## src/rtl/vga_scanout_pkg.sv

```systemverilog
// Shared VGA types and default 640x480@60 timing constants, used by the frame
// memory, the scanout stage and software-facing code.
package vga_scanout_pkg;

    typedef struct packed {
        logic [3:0] r;
        logic [3:0] g;
        logic [3:0] b;
    } vga_color_t;

    localparam int VGA_H_ACTIVE = 640;
    localparam int VGA_H_TOTAL  = 800;
    localparam int VGA_V_ACTIVE = 480;
    localparam int VGA_V_TOTAL  = 525;
    localparam int VGA_CNT_W    = 10;

    // Raw per-clock timing flags, before alignment to the framebuffer read latency
    typedef struct packed {
        logic active;
        logic hs;
        logic vs;
    } vga_tim_t;

endpackage

```

## src/rtl/vga_scanout_timing.sv

```systemverilog
// Free-running h/v counters with raw active/sync flags and the software-facing
// vblank / frame_start registers (taken from the undelayed counters).
module vga_timing
    import vga_scanout_pkg::*;
#(
    parameter int H_ACTIVE = VGA_H_ACTIVE,
    parameter int H_FP     = 16,
    parameter int H_SYNC   = 96,
    parameter int H_BP     = 48,
    parameter int V_ACTIVE = VGA_V_ACTIVE,
    parameter int V_FP     = 10,
    parameter int V_SYNC   = 2,
    parameter int V_BP     = 33
) (
    input  logic                 i_clk,
    input  logic                 i_reset,
    output logic [VGA_CNT_W-1:0] o_h_cnt,
    output logic [VGA_CNT_W-1:0] o_v_cnt,
    output vga_tim_t             o_tim,
    output logic                 o_vblank,
    output logic                 o_frame_start
);

    localparam int H_TOTAL = H_ACTIVE + H_FP + H_SYNC + H_BP;
    localparam int V_TOTAL = V_ACTIVE + V_FP + V_SYNC + V_BP;
    localparam int HS_FIRST = H_ACTIVE + H_FP;
    localparam int HS_LAST  = H_ACTIVE + H_FP + H_SYNC - 1;
    localparam int VS_FIRST = V_ACTIVE + V_FP;
    localparam int VS_LAST  = V_ACTIVE + V_FP + V_SYNC - 1;

    logic [VGA_CNT_W-1:0] h_cnt_q, h_cnt_d;
    logic [VGA_CNT_W-1:0] v_cnt_q, v_cnt_d;
    logic                 vblank_q, vblank_d;
    logic                 fstart_q, fstart_d;
    logic                 h_wrap;

    always_comb begin
        h_wrap  = (h_cnt_q == VGA_CNT_W'(H_TOTAL - 1));
        h_cnt_d = h_wrap ? '0 : h_cnt_q + 1'b1;
        v_cnt_d = v_cnt_q;
        if (h_wrap) begin
            v_cnt_d = (v_cnt_q == VGA_CNT_W'(V_TOTAL - 1)) ? '0 : v_cnt_q + 1'b1;
        end
        vblank_d = (v_cnt_q >= VGA_CNT_W'(V_ACTIVE));
        fstart_d = (h_cnt_q == '0) && (v_cnt_q == VGA_CNT_W'(V_ACTIVE));
    end

    always_ff @(posedge i_clk) begin
        if (i_reset) begin
            h_cnt_q  <= '0;
            v_cnt_q  <= '0;
            vblank_q <= 1'b0;
            fstart_q <= 1'b0;
        end else begin
            h_cnt_q  <= h_cnt_d;
            v_cnt_q  <= v_cnt_d;
            vblank_q <= vblank_d;
            fstart_q <= fstart_d;
        end
    end

    always_comb begin
        o_tim.active = (h_cnt_q < VGA_CNT_W'(H_ACTIVE)) && (v_cnt_q < VGA_CNT_W'(V_ACTIVE));
        o_tim.hs     = (h_cnt_q >= VGA_CNT_W'(HS_FIRST)) && (h_cnt_q <= VGA_CNT_W'(HS_LAST));
        o_tim.vs     = (v_cnt_q >= VGA_CNT_W'(VS_FIRST)) && (v_cnt_q <= VGA_CNT_W'(VS_LAST));
    end

    assign o_h_cnt       = h_cnt_q;
    assign o_v_cnt       = v_cnt_q;
    assign o_vblank      = vblank_q;
    assign o_frame_start = fstart_q;

endmodule

```

## src/rtl/vga_scanout.sv

```systemverilog
// Scanout stage: issues framebuffer coordinates, delays the timing flags to line
// up with the returned color, and registers the VGA pins.
module vga_scanout
    import vga_scanout_pkg::*;
#(
    parameter int   H_ACTIVE   = VGA_H_ACTIVE,
    parameter int   H_FP       = 16,
    parameter int   H_SYNC     = 96,
    parameter int   H_BP       = 48,
    parameter int   V_ACTIVE   = VGA_V_ACTIVE,
    parameter int   V_FP       = 10,
    parameter int   V_SYNC     = 2,
    parameter int   V_BP       = 33,
    parameter int   SCALE_LOG2 = 2,
    parameter int   RD_LAT     = 1,
    parameter logic SYNC_POL   = 1'b0
) (
    input  logic       i_clk,
    input  logic       i_reset,
    input  vga_color_t i_color,
    output logic [7:0] o_pxlX,
    output logic [7:0] o_pxlY,
    output logic       o_hsync,
    output logic       o_vsync,
    output logic       o_de,
    output vga_color_t o_color,
    output logic       o_vblank,
    output logic       o_frame_start
);

    logic [VGA_CNT_W-1:0] h_cnt, v_cnt;
    vga_tim_t             tim_raw, tim_out;
    vga_tim_t [RD_LAT:1]  tim_pipe_q;

    logic       de_q, de_d;
    logic       hsync_q, hsync_d;
    logic       vsync_q, vsync_d;
    vga_color_t color_q, color_d;

    vga_timing #(
        .H_ACTIVE (H_ACTIVE),
        .H_FP     (H_FP),
        .H_SYNC   (H_SYNC),
        .H_BP     (H_BP),
        .V_ACTIVE (V_ACTIVE),
        .V_FP     (V_FP),
        .V_SYNC   (V_SYNC),
        .V_BP     (V_BP)
    ) u_timing (
        .i_clk         (i_clk),
        .i_reset       (i_reset),
        .o_h_cnt       (h_cnt),
        .o_v_cnt       (v_cnt),
        .o_tim         (tim_raw),
        .o_vblank      (o_vblank),
        .o_frame_start (o_frame_start)
    );

    // Coordinates are parked at 0 in blanking so the memory sees a stable address
    always_comb begin
        o_pxlX = '0;
        o_pxlY = '0;
        if (tim_raw.active) begin
            o_pxlX = 8'(h_cnt >> SCALE_LOG2);
            o_pxlY = 8'(v_cnt >> SCALE_LOG2);
        end
    end

    always_ff @(posedge i_clk) begin
        if (i_reset) begin
            tim_pipe_q <= '0;
        end else begin
            tim_pipe_q[1] <= tim_raw;
            for (int i = 2; i <= RD_LAT; i++) begin
                tim_pipe_q[i] <= tim_pipe_q[i-1];
            end
        end
    end

    assign tim_out = tim_pipe_q[RD_LAT];

    // Color from the memory is only trusted when the aligned active bit is set
    always_comb begin
        de_d    = tim_out.active;
        hsync_d = tim_out.hs ? SYNC_POL : ~SYNC_POL;
        vsync_d = tim_out.vs ? SYNC_POL : ~SYNC_POL;
        color_d = de_d ? i_color : '0;
    end

    always_ff @(posedge i_clk) begin
        if (i_reset) begin
            de_q    <= 1'b0;
            hsync_q <= ~SYNC_POL;
            vsync_q <= ~SYNC_POL;
            color_q <= '0;
        end else begin
            de_q    <= de_d;
            hsync_q <= hsync_d;
            vsync_q <= vsync_d;
            color_q <= color_d;
        end
    end

    assign o_de    = de_q;
    assign o_hsync = hsync_q;
    assign o_vsync = vsync_q;
    assign o_color = color_q;

endmodule

```

## config.mk

```make
export PLATFORM = ihp-sg13g2
export DESIGN_NAME = vga_scanout
export DESIGN_NICKNAME = d
export VERILOG_FILES = /design/src/rtl/vga_scanout_pkg.sv /design/src/rtl/vga_scanout_timing.sv /design/src/rtl/vga_scanout.sv
export SDC_FILE = /design/constraint.sdc
export NUM_CORES = 1
export LEC_CHECK = 0
export BUFFER_PORTS_ARGS = -buffer_cell sg13g2_buf_4
export CAP_MARGIN = 0
export CORE_MARGIN = 35
export CORE_UTILIZATION = 52
export DETAILED_ROUTE_END_ITERATION = 10
export PLACE_DENSITY = 0.79
export SYNTH_ARGS = -nofsm -noshare
export SYNTH_HDL_FRONTEND = slang
export SYNTH_SLANG_ARGS = --single-unit
export TNS_END_PERCENT = 1
```

## constraint.sdc

```tcl
create_clock -name i_clk -period 1.9 [get_ports i_clk]
set_input_delay 0.19 -clock i_clk [delete_from_list [all_inputs] [get_ports i_clk]]
set_output_delay 0.19 -clock i_clk [all_outputs]
set_load 0.02 [all_outputs]
```

Yosys cells after proc, flatten, opt, wreduce, memory -nomap -nowiden
Index checks and enable logic that the tools add are counted.
{"block": "op_classes", "div_mod_pow": 0, "shifts": 0, "mul": 0, "muxes": 5, "n_reduce_logical": 7, "bitwise": 1, "n_addsub": 2, "n_eq_ne": 3, "order_cmp": 7}
{"operator": "$add A10 B1 Y10 const B", "n": 2}
{"operator": "$eq A10 B10 Y1 const B", "n": 2}
{"operator": "$ge A10 B9 Y1 const B", "n": 2}
{"operator": "$mux W8", "n": 2}
{"operator": "$eq A10 B9 Y1 const B", "n": 1}
{"operator": "$ge A10 B10 Y1 const B", "n": 1}
{"operator": "$le A10 B10 Y1 const B", "n": 1}
{"operator": "$le A10 B9 Y1 const B", "n": 1}
{"operator": "$logic_not A10 Y1", "n": 1}
{"operator": "$lt A10 B10 Y1 const B", "n": 1}
{"operator": "$lt A10 B9 Y1 const B", "n": 1}
{"operator": "$mux W10", "n": 1}
{"operator": "$logic_and A1 B1 Y1", "n": 4}
{"operator": "$reduce_or A2 Y1", "n": 2}
{"operator": "$mux W1", "n": 2}
{"operator": "$not A1 Y1", "n": 1}
{"block": "totals", "memories": 0, "inputBits": 14, "wordCells": 38, "ram_bits": 0, "regBits": 40, "romBits": 0, "latchBits": 0}

Logic depth before layout (Yosys ltp)
Gate-level depths: netlist of the first run.
{"block": "depth", "depth_word": 3, "ltp_mapped": 6, "ltp_nobuf": 4}

Modules after synthesis
From an unflattened synthesis of the first run, not the netlist that was laid out.
{"block": "unflattened", "cells_unflattened": 187, "area_unflattened_um2": 3454.6}
{"module": "vga_timing", "cells_each": 132, "instances": 1, "area_per_inst_um2": 2220.8, "seq_area_each_um2": 1077.8}
{"module": "vga_scanout", "cells_each": 55, "instances": 1, "area_per_inst_um2": 1233.8, "seq_area_each_um2": 881.8}

Least setup slack after synthesis of the first run
No wires, ideal clock.
{"block": "synth_path", "kind": "register -> register", "start": "reg u_timing.h_cnt_q[2], in the netlist u_timing.o_h_cnt[2]", "end": "reg u_timing.v_cnt_q[7], in the netlist u_timing.o_v_cnt[7]", "path_stages_with_launch": 7, "arrival_ns": 0.970, "required_time_ns": 1.778, "path_slack_ns": 0.809, "setup_ns": 0.122, "cell_sequence": "dfrbpq_1 and4_1 buf_8 nand4_1 buf_4 nor3_2 mux2_1"}
{"block": "synth_via", "elab_chain_cells": 1}
{"element": "start, declared", "line": "vga_scanout_timing.sv:31", "text": "logic [VGA_CNT_W-1:0] h_cnt_q, h_cnt_d;"}
{"element": "start signal, assigned", "line": "vga_scanout_timing.sv:55", "text": "h_cnt_q <= h_cnt_d;"}
{"element": "$eq A10 B10 Y1", "line": "vga_scanout_timing.sv:38", "text": "h_wrap = (h_cnt_q == VGA_CNT_W'(H_TOTAL - 1));"}
{"element": "end signal, assigned", "line": "vga_scanout_timing.sv:56", "text": "v_cnt_q <= v_cnt_d;"}
{"element": "end, declared", "line": "vga_scanout_timing.sv:32", "text": "logic [VGA_CNT_W-1:0] v_cnt_q, v_cnt_d;"}
Every way passes these cells.
A chain may end at the register's enable or synchronous reset.

Worst setup path in the final report of the first run
{"block": "layout_path", "start": "reg u_timing.v_cnt_q[6], in the netlist u_timing.o_v_cnt[6]", "end": "out o_pxlX[2]"}
{"block": "layout_via", "elab_chain_cells": 3}
{"element": "$lt A10 B9 Y1", "line": "vga_scanout_timing.sv:63", "text": "o_tim.active = (h_cnt_q < VGA_CNT_W'(H_ACTIVE)) && (v_cnt_q < VGA_CNT_W'(V_ACTIVE));"}
{"element": "$logic_and A1 B1 Y1", "line": "vga_scanout_timing.sv:63"}
{"element": "$mux W8", "line": "vga_scanout.sv:63", "text": "if (tim_raw.active) begin"}
{"element": "end, declared", "line": "vga_scanout.sv:21", "text": "output logic [7:0] o_pxlX,"}
Every way passes these cells.

==> flow_summary.yaml, run 1 <==
outcome:
  status: "finished clean"
worst_setup_path:
  critical_path_class: "reg -> out"
  r2r_end: "u_timing.o_h_cnt[1]"
  critPathMaxStageDelay_ns: 0.23
  reg2reg_slack_ns: 0.52
  path_cells: "nand4_1 > nor2b_1 > nor2b_2 > buf_1 > and2_1 > buf_4"
  cpMaxStageDelayCell: "dfrbpq_1"
  crit_path_end_kind: "output pin"
  reg2reg_depth: 5
  critPathCapture: "o_pxlX[2]"
  required_ns: 1.71
  r2r_start: "u_timing.o_h_cnt[1]"
  critPathLaunchType: "flip-flop"
  crit_start: "u_timing.o_v_cnt[6]"
  critical_path.max_fanout: 7
  arrival_ns: 1.28
logic_synthesis:
  synth_cell_type_count: 29
  synth_comb_area_leader: "simple AND/OR/NAND/NOR gates"
  synthCells: 189
  postSynthAreaPerCell_sq_um: 18.0
  yosys.area_share.simple: 0.292
  synth_most_common_cell: "dfrbpq_1"
  synth_seq_cells: 40
  ys_seq_area_frac: 0.574
  syn_area_sq_um: 3410
  synth_ff_type: "dfrbpq_1"
  synth_warnings: 1
  synth-compound-area-share: 0.0426
  synth_xor_area_frac: 0.0340
  synthMuxAreaShare: 0.0160
  synth_commonest_cells: "dfrbpq_1 (40), and2_1 (29), nor2_1 (16)"
  synth_largest_area_cell: "dfrbpq_1"
  synth_top_cell_area_share: 0.574
  synthTopCellsByArea: "dfrbpq_1 (57%), and2_1 (7.7%), nor2_1 (3.4%)"
clock_tree:
  cts_max_path_buffers: 2
  cts_tree: "built"
  insertion_delay_ns: 0.22
  clock-sinks: 40
  cts_root_buf: "buf_4"
  cts_buffers: 9
  postCtsSetupBuffers: 0
  h-tree-depth: 3
  cts_hold_buffers: 0
  cts.repair.resized: 0
  clk_transition_reported_paths_ns: 0.04
layout:
  nets: 297
  area_delta_synth_final_pct: 30.3
  finish.utilization: 0.729
  final_layout_size_suffix_gt1_frac: 0.199
  antennaDiodeCount: 0
  finalNonFillerCells: 281
  final_cell_area_sq_um: 4440
timing:
  setup_viol: 0
  skew_ns: 0.00536
  min_period_ns: 1.47
  finalMaxSlewViolations: 0
  fin_tns_setup_ns: 0
  fanout_violations: 0
  rsz0062_at_grt: "false"
  tightest_slew_ns: 0.294
  clock.fmax_mhz: 678
  finalHoldViolations: 0
  slew_headroom: 0.883
  fin_crit_sh: 0.776
routing:
  postRouteAntennaNets: 0
  totalWireLength_um: 6660
  drc: 0
  vias: 1472
  post_drt_wl_per_cell_um: 23.7
  first_pass_iters: 4
  viasPerCell: 5.24
  drt-initial-drc-count: 77
pwr:
  power_switching_uw: 223
  p_per_area_nw_per_um2: 357
  report.power.total_uw: 1590
  p_comb_frac: 0.048
  vdd_ir_drop_max_mv: 3.04
  p_seq_frac: 0.732
  power_leakage_uw: 0.129
  p_int_uw: 1360
  switching_share: 0.141
  pwr-share-clk: 0.220
global_route:
  grt_max_degree: 9
  grt_usage: 0.0412
  grt_overflow_total: 0
  grt_pass1_wl_um: 9980
  grt_pass1_vias: 1544
  grt_antenna_before_repair: 0
place:
  post-dp-hpwl_um: 5440
  gp_congestion: 0.548
  placed_cell_area_sq_um: 4310
  port_buffers: 45
  dp.cells: 272
die:
  rows: 20
  die_y_um: 151
  die_area_sq_um: 22800
  die_w_um: 151
  num_tap_cells: 0
  coreArea_sq_um: 6100
  ios: 47
  initial_core_util: 0.560
hold_path:
  worstHoldPathType: "in -> reg"
flow_run:
  cap_violations: 0
-- how the worst min path moves through the flow --
stage                     startpoint  depth (start not counted)  slack, ns          to
after global routing      i_color[4]                          2       0.08  o_color[4]
after global placement    tim_out[0]                          1       0.24     o_vsync
final                     i_color[4]                          2       0.11  o_color[4]
after detailed placement  tim_out[1]                          1       0.24     o_hsync
after CTS                 i_color[4]                          2       0.10  o_color[4]
after floorplan           tim_out[1]                          1       0.24     o_hsync
-- power groups by stage --
| stage | Combinational [uW] | Sequential [uW] | Clock (uW) |
|---|---|---|---|
| 2_1_floorplan | 31.7 | 1180 | 0 |
| 3_3_place_gp | 75.2 | 1170 | 0 |
| 3_5_place_dp | 76.3 | 1170 | 0 |
| 4_1_cts | 76.6 | 1160 | 358 |
| 5_1_grt | 84.5 | 1160 | 390 |
| 6_report | 76.2 | 1160 | 350 |
-- worst max-delay path, delay by kind of cell (launching register included) --
kind,cells,cell delay [ns]
AND/OR/NAND/NOR,4,0.57
flip-flops,1,0.23
buffers and inverters,2,0.26
-- cells by family after synthesis --
kind of cell / count (synthesis)
other: 2
DFF: 40
and+or+nand+nor: 105
AOI/OAI and AO/OA: 16
muxes: 3
buffers and inverters: 15
xor gates and xnor gates: 8
-- metrics by stage --
stage	hold WS (ns)	setup slack [ns]
floorplan	0.235	0.809
global placement	0.239	0.571
detailed placement	0.242	0.529
CTS	0.100	0.407
global route	0.0828	0.281
finish	0.111	0.425
-- final cells by class --
cell class / instances / area (sq um)
inverter: 6 / 32.7
fill: 288 / 1650
sequential: 40 / 1960
clock buffer: 9 / 131
timing repair buffer: 53 / 711
multi-input combinational: 132 / 1310
tie: 41 / 298
-- per-layer routing --
layer	up-vias	routed length, um	global-route usage
Metal1	816	-	-
Metal2	630	3370	0.0988
Metal3	26	3140	0.0690
Metal4	0	147	0
Metal5	-	0	0
-- cells in the final DEF, fill, tap and decap left out, types with 6 or more instances in the layout --
| cell type | n |
|---|---|
| inv_1 | 6 |
| nand2_1 | 6 |
| nand4_1 | 8 |
| dfrbpq_1 | 40 |
| buf_4 | 54 |
| nor2_1 | 16 |
| a21oi_1 | 10 |
| tiehi | 40 |
| o21ai_1 | 6 |
| and2_1 | 29 |
| nand3_1 | 8 |
| nor2b_1 | 7 |
| nor3_1 | 6 |
| buf_1 | 8 |
-- flip-flops by register name, indices dropped and copies added, names as in the netlist --
register and count:
u_timing.o_vblank 1, u_timing.o_h_cnt 10, u_timing.o_v_cnt 10, o_hsync 1, o_de 1, u_timing.o_frame_start 1, de_d 1, tim_out 2
o_color 12, o_vsync 1
Power figures use the tool's default switching activity.
==> run 2, diff against run 1 <==
CORE_UTILIZATION = 48   (was 52)
PLACE_DENSITY = 0.77   (was 0.79)
clock period = 1.2 ns   (was 1.9 ns; I/O delays follow)
==> flow_summary.yaml, run 2 (synthesized netlist as in run 1, its figures left out) <==
outcome:
  status: "complete, but fails checks"
  violations: "setup timing"
pwr:
  p_seq_frac: 0.725
  p_comb_frac: 0.052
  power_switching_uw: 364
  report.power.total_uw: 2530
  p_int_uw: 2160
  power_leakage_uw: 0.152
  switching_share: 0.144
  p_per_area_nw_per_um2: 545
  vdd_ir_drop_max_mv: 5.07
  pwr-share-clk: 0.223
die:
  ios: 47
  die_y_um: 154
  initial_core_util: 0.512
  coreArea_sq_um: 6670
  rows: 21
  die_area_sq_um: 23800
  num_tap_cells: 0
  die_w_um: 154
place:
  port_buffers: 45
  gp_congestion: 0.524
  dp.cells: 284
  pre_cts_ws_ns: -0.0143
  post-dp-hpwl_um: 5530
timing:
  finalMaxSlewViolations: 0
  slew_headroom: 0.900
  rsz0062_at_grt: "true"
  skew_ns: 0.00496
  fanout_violations: 0
  worst_slack_ns: -0.0156
  clock.fmax_mhz: 823
  tightest_slew_ns: 0.252
  hold_ws_ns: 0.0438
  setup_viol: 14
  min_period_ns: 1.22
  finalHoldViolations: 0
  fin_crit_sh: 1.01
flow_run:
  cap_violations: 0
clock_tree:
  cts_max_path_buffers: 2
  insertion_delay_ns: 0.22
  cts_hold_buffers: 0
  clk_transition_reported_paths_ns: 0.04
  cts_buffers: 9
  cts_root_buf: "buf_4"
  cts_tree: "built"
  h-tree-depth: 3
  clock-sinks: 40
global_route:
  grt_pass1_wl_um: 10500
  grt_usage: 0.0401
  grt_overflow_total: 0
  grt_max_degree: 9
  grt_antenna_before_repair: 0
  grt_pass1_vias: 1546
routing:
  vias: 1505
  drt-initial-drc-count: 115
  viasPerCell: 5.07
  post_drt_wl_per_cell_um: 23.8
  totalWireLength_um: 7080
  drc: 0
  postRouteAntennaNets: 0
  first_pass_iters: 4
worst_setup_path:
  worst_path_most_repeated_cell: "nor2b_2"
  cpMaxStageDelayCell: "dfrbpq_2"
  reg2reg_slack_ns: 0.04
  critical_path.max_fanout: 7
  critPathLaunchType: "flip-flop"
  arrival_ns: 1.10
  cp_top_family: "simple AND/OR/NAND/NOR gates"
  crit_start: "u_timing.o_v_cnt[7]"
  crit_path_end_kind: "output pin"
  critPathCapture: "o_pxlY[5]"
  cp_num_buf_inv: 2
  r2r_end: "u_timing.o_v_cnt[6]"
  path_cells: "nand4_1 > nor2b_2 > nor2b_2 > buf_8 > and2_1 > buf_4"
  critical_path_class: "reg -> out"
  critPathMaxStageDelay_ns: 0.19
  r2r_start: "u_timing.o_h_cnt[3]"
  reg2reg_depth: 5
  cp_num_cells: 6
  required_ns: 1.08
hold_path:
  worstHoldPathType: "in -> reg"
layout:
  layout_commonest_cell: "buf_4"
  largest_reg_flops: 12
  layout_common_cells: "buf_4 (55), tiehi (40), dfrbpq_1 (37)"
  final_layout_size_suffix_gt1_frac: 0.232
  antennaDiodeCount: 0
  finalNonFillerCells: 297
  area_delta_synth_final_pct: 35.9
  nets: 313
run 2: worst min path at each step:
stage / from / end / slack, ns / depth (start not counted)
5_1_grt: i_color[3] / o_color[3] / 0.03 / 2
2_1_floorplan: i_color[0] / o_color[0] / 0.21 / 1
6_report: i_color[3] / o_color[3] / 0.04 / 2
4_1_cts: i_color[2] / o_color[2] / 0.03 / 2
3_3_place_gp: tim_out[0] / o_vsync / 0.24 / 1
3_5_place_dp: tim_out[1] / o_hsync / 0.24 / 1
run 2: per-layer routing:
layer,part of all wire,vias to the layer above,wire length [um],global-route usage
Metal3,0.46,20,3250,0.0682
Metal5,0,-,0,0
Metal4,0.0093,0,66,0
Metal1,-,846,-,-
Metal2,0.53,639,3760,0.0950
run 2: per-stage QoR:
step           utilization  TNS, ns  area (sq um)
6_report             0.695  -0.0969          4630
5_1_grt              0.695    -1.03          4630
4_1_cts              0.692   -0.192          4620
3_5_place_dp         0.661  -0.0323          4410
3_3_place_gp         0.661        0          4410
2_1_floorplan            -        0          3690
run 2: area by class of cell:
class                   count  area [sq um]
tie cells                  41           298
flip-flops and latches     40          1970
multi-input cells         132          1340
clock buffers               9           131
fillers                   341          2030
inverters                   6          32.7
repair buffers             69           869
run 2: power by group through the flow:
stage	clock network, uW	logic, uW	registers (uW)
after global routing	627	145	1830
after CTS	584	130	1830
after global placement	0	128	1850
final	563	131	1830
after detailed placement	0	129	1850
after floorplan	0	50.2	1860
run 2: timing repair:
item | 4_1_cts | 5_1_grt
pin swaps | 2 | 1
setup endpoints to repair | 22 | 26
resized for setup | 10 | 3
setup buffers | 4 | 0
==> run 3, diff against run 2 <==
CTS_BUF_LIST = sg13g2_buf_16   (was not set)
clock period = 1 ns   (was 1.2 ns; I/O delays follow)
==> flow_summary.yaml, run 3 (synthesized netlist as in run 1, its figures left out) <==
outcome:
  status: "complete, but fails checks"
  violations: "setup timing"
timing:
  skew_ns: 0.00370
  clock.fmax_mhz: 849
  min_period_ns: 1.18
  hold_ws_ns: 0.0858
  finalMaxSlewViolations: 0
  fin_crit_sh: 1.18
  worst_slack_ns: -0.178
  finalHoldViolations: 0
  fanout_violations: 0
  setup_viol: 27
  rsz0062_at_grt: "true"
  slew_headroom: 0.922
  tightest_slew_ns: 0.196
worst_setup_path:
  cp_top_family: "simple AND/OR/NAND/NOR gates"
  critical_path_class: "reg -> reg"
  required_ns: 1.03
  critPathMaxStageDelay_ns: 0.21
  critical_path.max_fanout: 7
  arrival_ns: 1.21
  crit_start: "u_timing.o_h_cnt[3]"
  r2r_start: "u_timing.o_h_cnt[3]"
  path_cells: "and4_2 > nand4_1 > buf_2 > buf_1 > o21ai_1 > a21oi_1"
  cpMaxStageDelayCell: "and4_2"
  cp_num_buf_inv: 2
  crit_path_end_kind: "flip-flop"
  critPathLaunchType: "flip-flop"
place:
  gp_congestion: 0.473
  port_buffers: 45
  post-dp-hpwl_um: 5900
layout:
  layout_commonest_cell: "tiehi"
  antennaDiodeCount: 0
  area_delta_synth_final_pct: 55.2
  final_layout_size_suffix_gt1_frac: 0.272
  fillers: 261
  layout_common_cells: "tiehi (40), dfrbpq_1 (33), buf_4 (32)"
  nets: 336
  largest_reg_flops: 12
pwr:
  p_comb_frac: 0.040
  vdd_ir_drop_max_mv: 5.90
  p_int_uw: 3610
  p_per_area_nw_per_um2: 798
  pwr-share-clk: 0.437
  p_seq_frac: 0.523
  power_leakage_uw: 0.137
  report.power.total_uw: 4220
  power_switching_uw: 610
  switching_share: 0.145
clock_tree:
  cts_max_path_buffers: 2
  cts_root_buf: "buf_16"
  cts_hold_buffers: 0
  insertion_delay_ns: 0.16
  clk_transition_reported_paths_ns: 0.02
  clock-sinks: 40
  cts_buffers: 9
  cts_tree: "built"
  h-tree-depth: 3
die:
  coreArea_sq_um: 6670
  die_w_um: 154
  initial_core_util: 0.512
  die_area_sq_um: 23800
  rows: 21
  num_tap_cells: 0
  die_y_um: 154
  ios: 47
routing:
  top_layer: "Metal4"
  vias: 1701
  wl_metal2_um: 4990
  postRouteAntennaNets: 0
  post_drt_wl_per_cell_um: 24.1
  totalWireLength_um: 7870
  drc: 0
  viasPerCell: 5.20
  first_pass_iters: 4
  drt-initial-drc-count: 75
  wl_metal3_um: 2630
  wl_metal4_um: 242
global_route:
  grt_overflow_total: 0
  grt_max_degree: 9
  grt_pass1_vias: 1704
  grt_antenna_before_repair: 0
  grt_pass1_wl_um: 12000
  grt_usage: 0.0458
hold_path:
  worstHoldStart: "i_color[11]"
  worstHoldPathType: "in -> reg"
flow_run:
  cap_violations: 0
run 3: changes by cell type in the layout (fill, tap and decap cells not counted), moves of 4 or more:
| cell | delta |
|---|---|
| buf_4 | -23 |
| buf_8 | +14 |
| dfrbpq_2 | +4 |
| buf_16 | +9 |
| dfrbpq_1 | -4 |
| buf_1 | +11 |
| buf_2 | +12 |
| inv_1 | +7 |
run 3: per-layer routing:
metal / vias to the layer above / track usage
Metal1: 902 / -
Metal2: 749 / 0.131
Metal3: 50 / 0.0596
Metal4: 0 / 0
Metal5: - / 0
run 3: metrics by stage:
step	setup WS (ns)	area [sq um]	instances	TNS (ns)	utilization
2_1_floorplan	-0.0569	3700	228	-0.158	-
3_3_place_gp	-0.0690	4550	300	-0.374	0.682
3_5_place_dp	-0.112	4550	300	-0.654	0.682
4_1_cts	-0.122	5240	324	-2.25	0.786
5_1_grt	-0.238	5290	327	-4.50	0.794
6_report	-0.178	5290	327	-2.76	0.794
run 3: worst paths after layout:
path                          to  slack, ns  depth (start not counted)
max          u_timing.o_v_cnt[5]      -0.18                          6
min                  o_color[11]       0.09                          2
max reg2reg  u_timing.o_v_cnt[5]      -0.18                          6
min reg2reg              o_vsync       0.25                          1
run 3: what timing repair did:
action	CTS	global route
gates resized for setup	29	8
setup buffers	8	3
endpoints found under the setup margin	31	35
pin swaps	7	4
run 3: layout make-up:
type                    instances  area (sq um)  share of cell area
clock inverters                 7          38.1             0.00720
flip-flops and latches         40          1970               0.373
multi-input cells             132          1360               0.257
tie cells                      41           298              0.0562
clock buffers                   9           408              0.0771
repair buffers                 92          1180               0.224
inverters                       6          32.7             0.00617
run 3: power by group through the flow:
stage / clock network, uW / registers [uW] / logic [uW]
after floorplan: 0 / 2240 / 60.3
after CTS: 1880 / 2210 / 166
after global placement: 0 / 2220 / 157
final: 1840 / 2210 / 169
after global routing: 1930 / 2210 / 188
after detailed placement: 0 / 2220 / 159
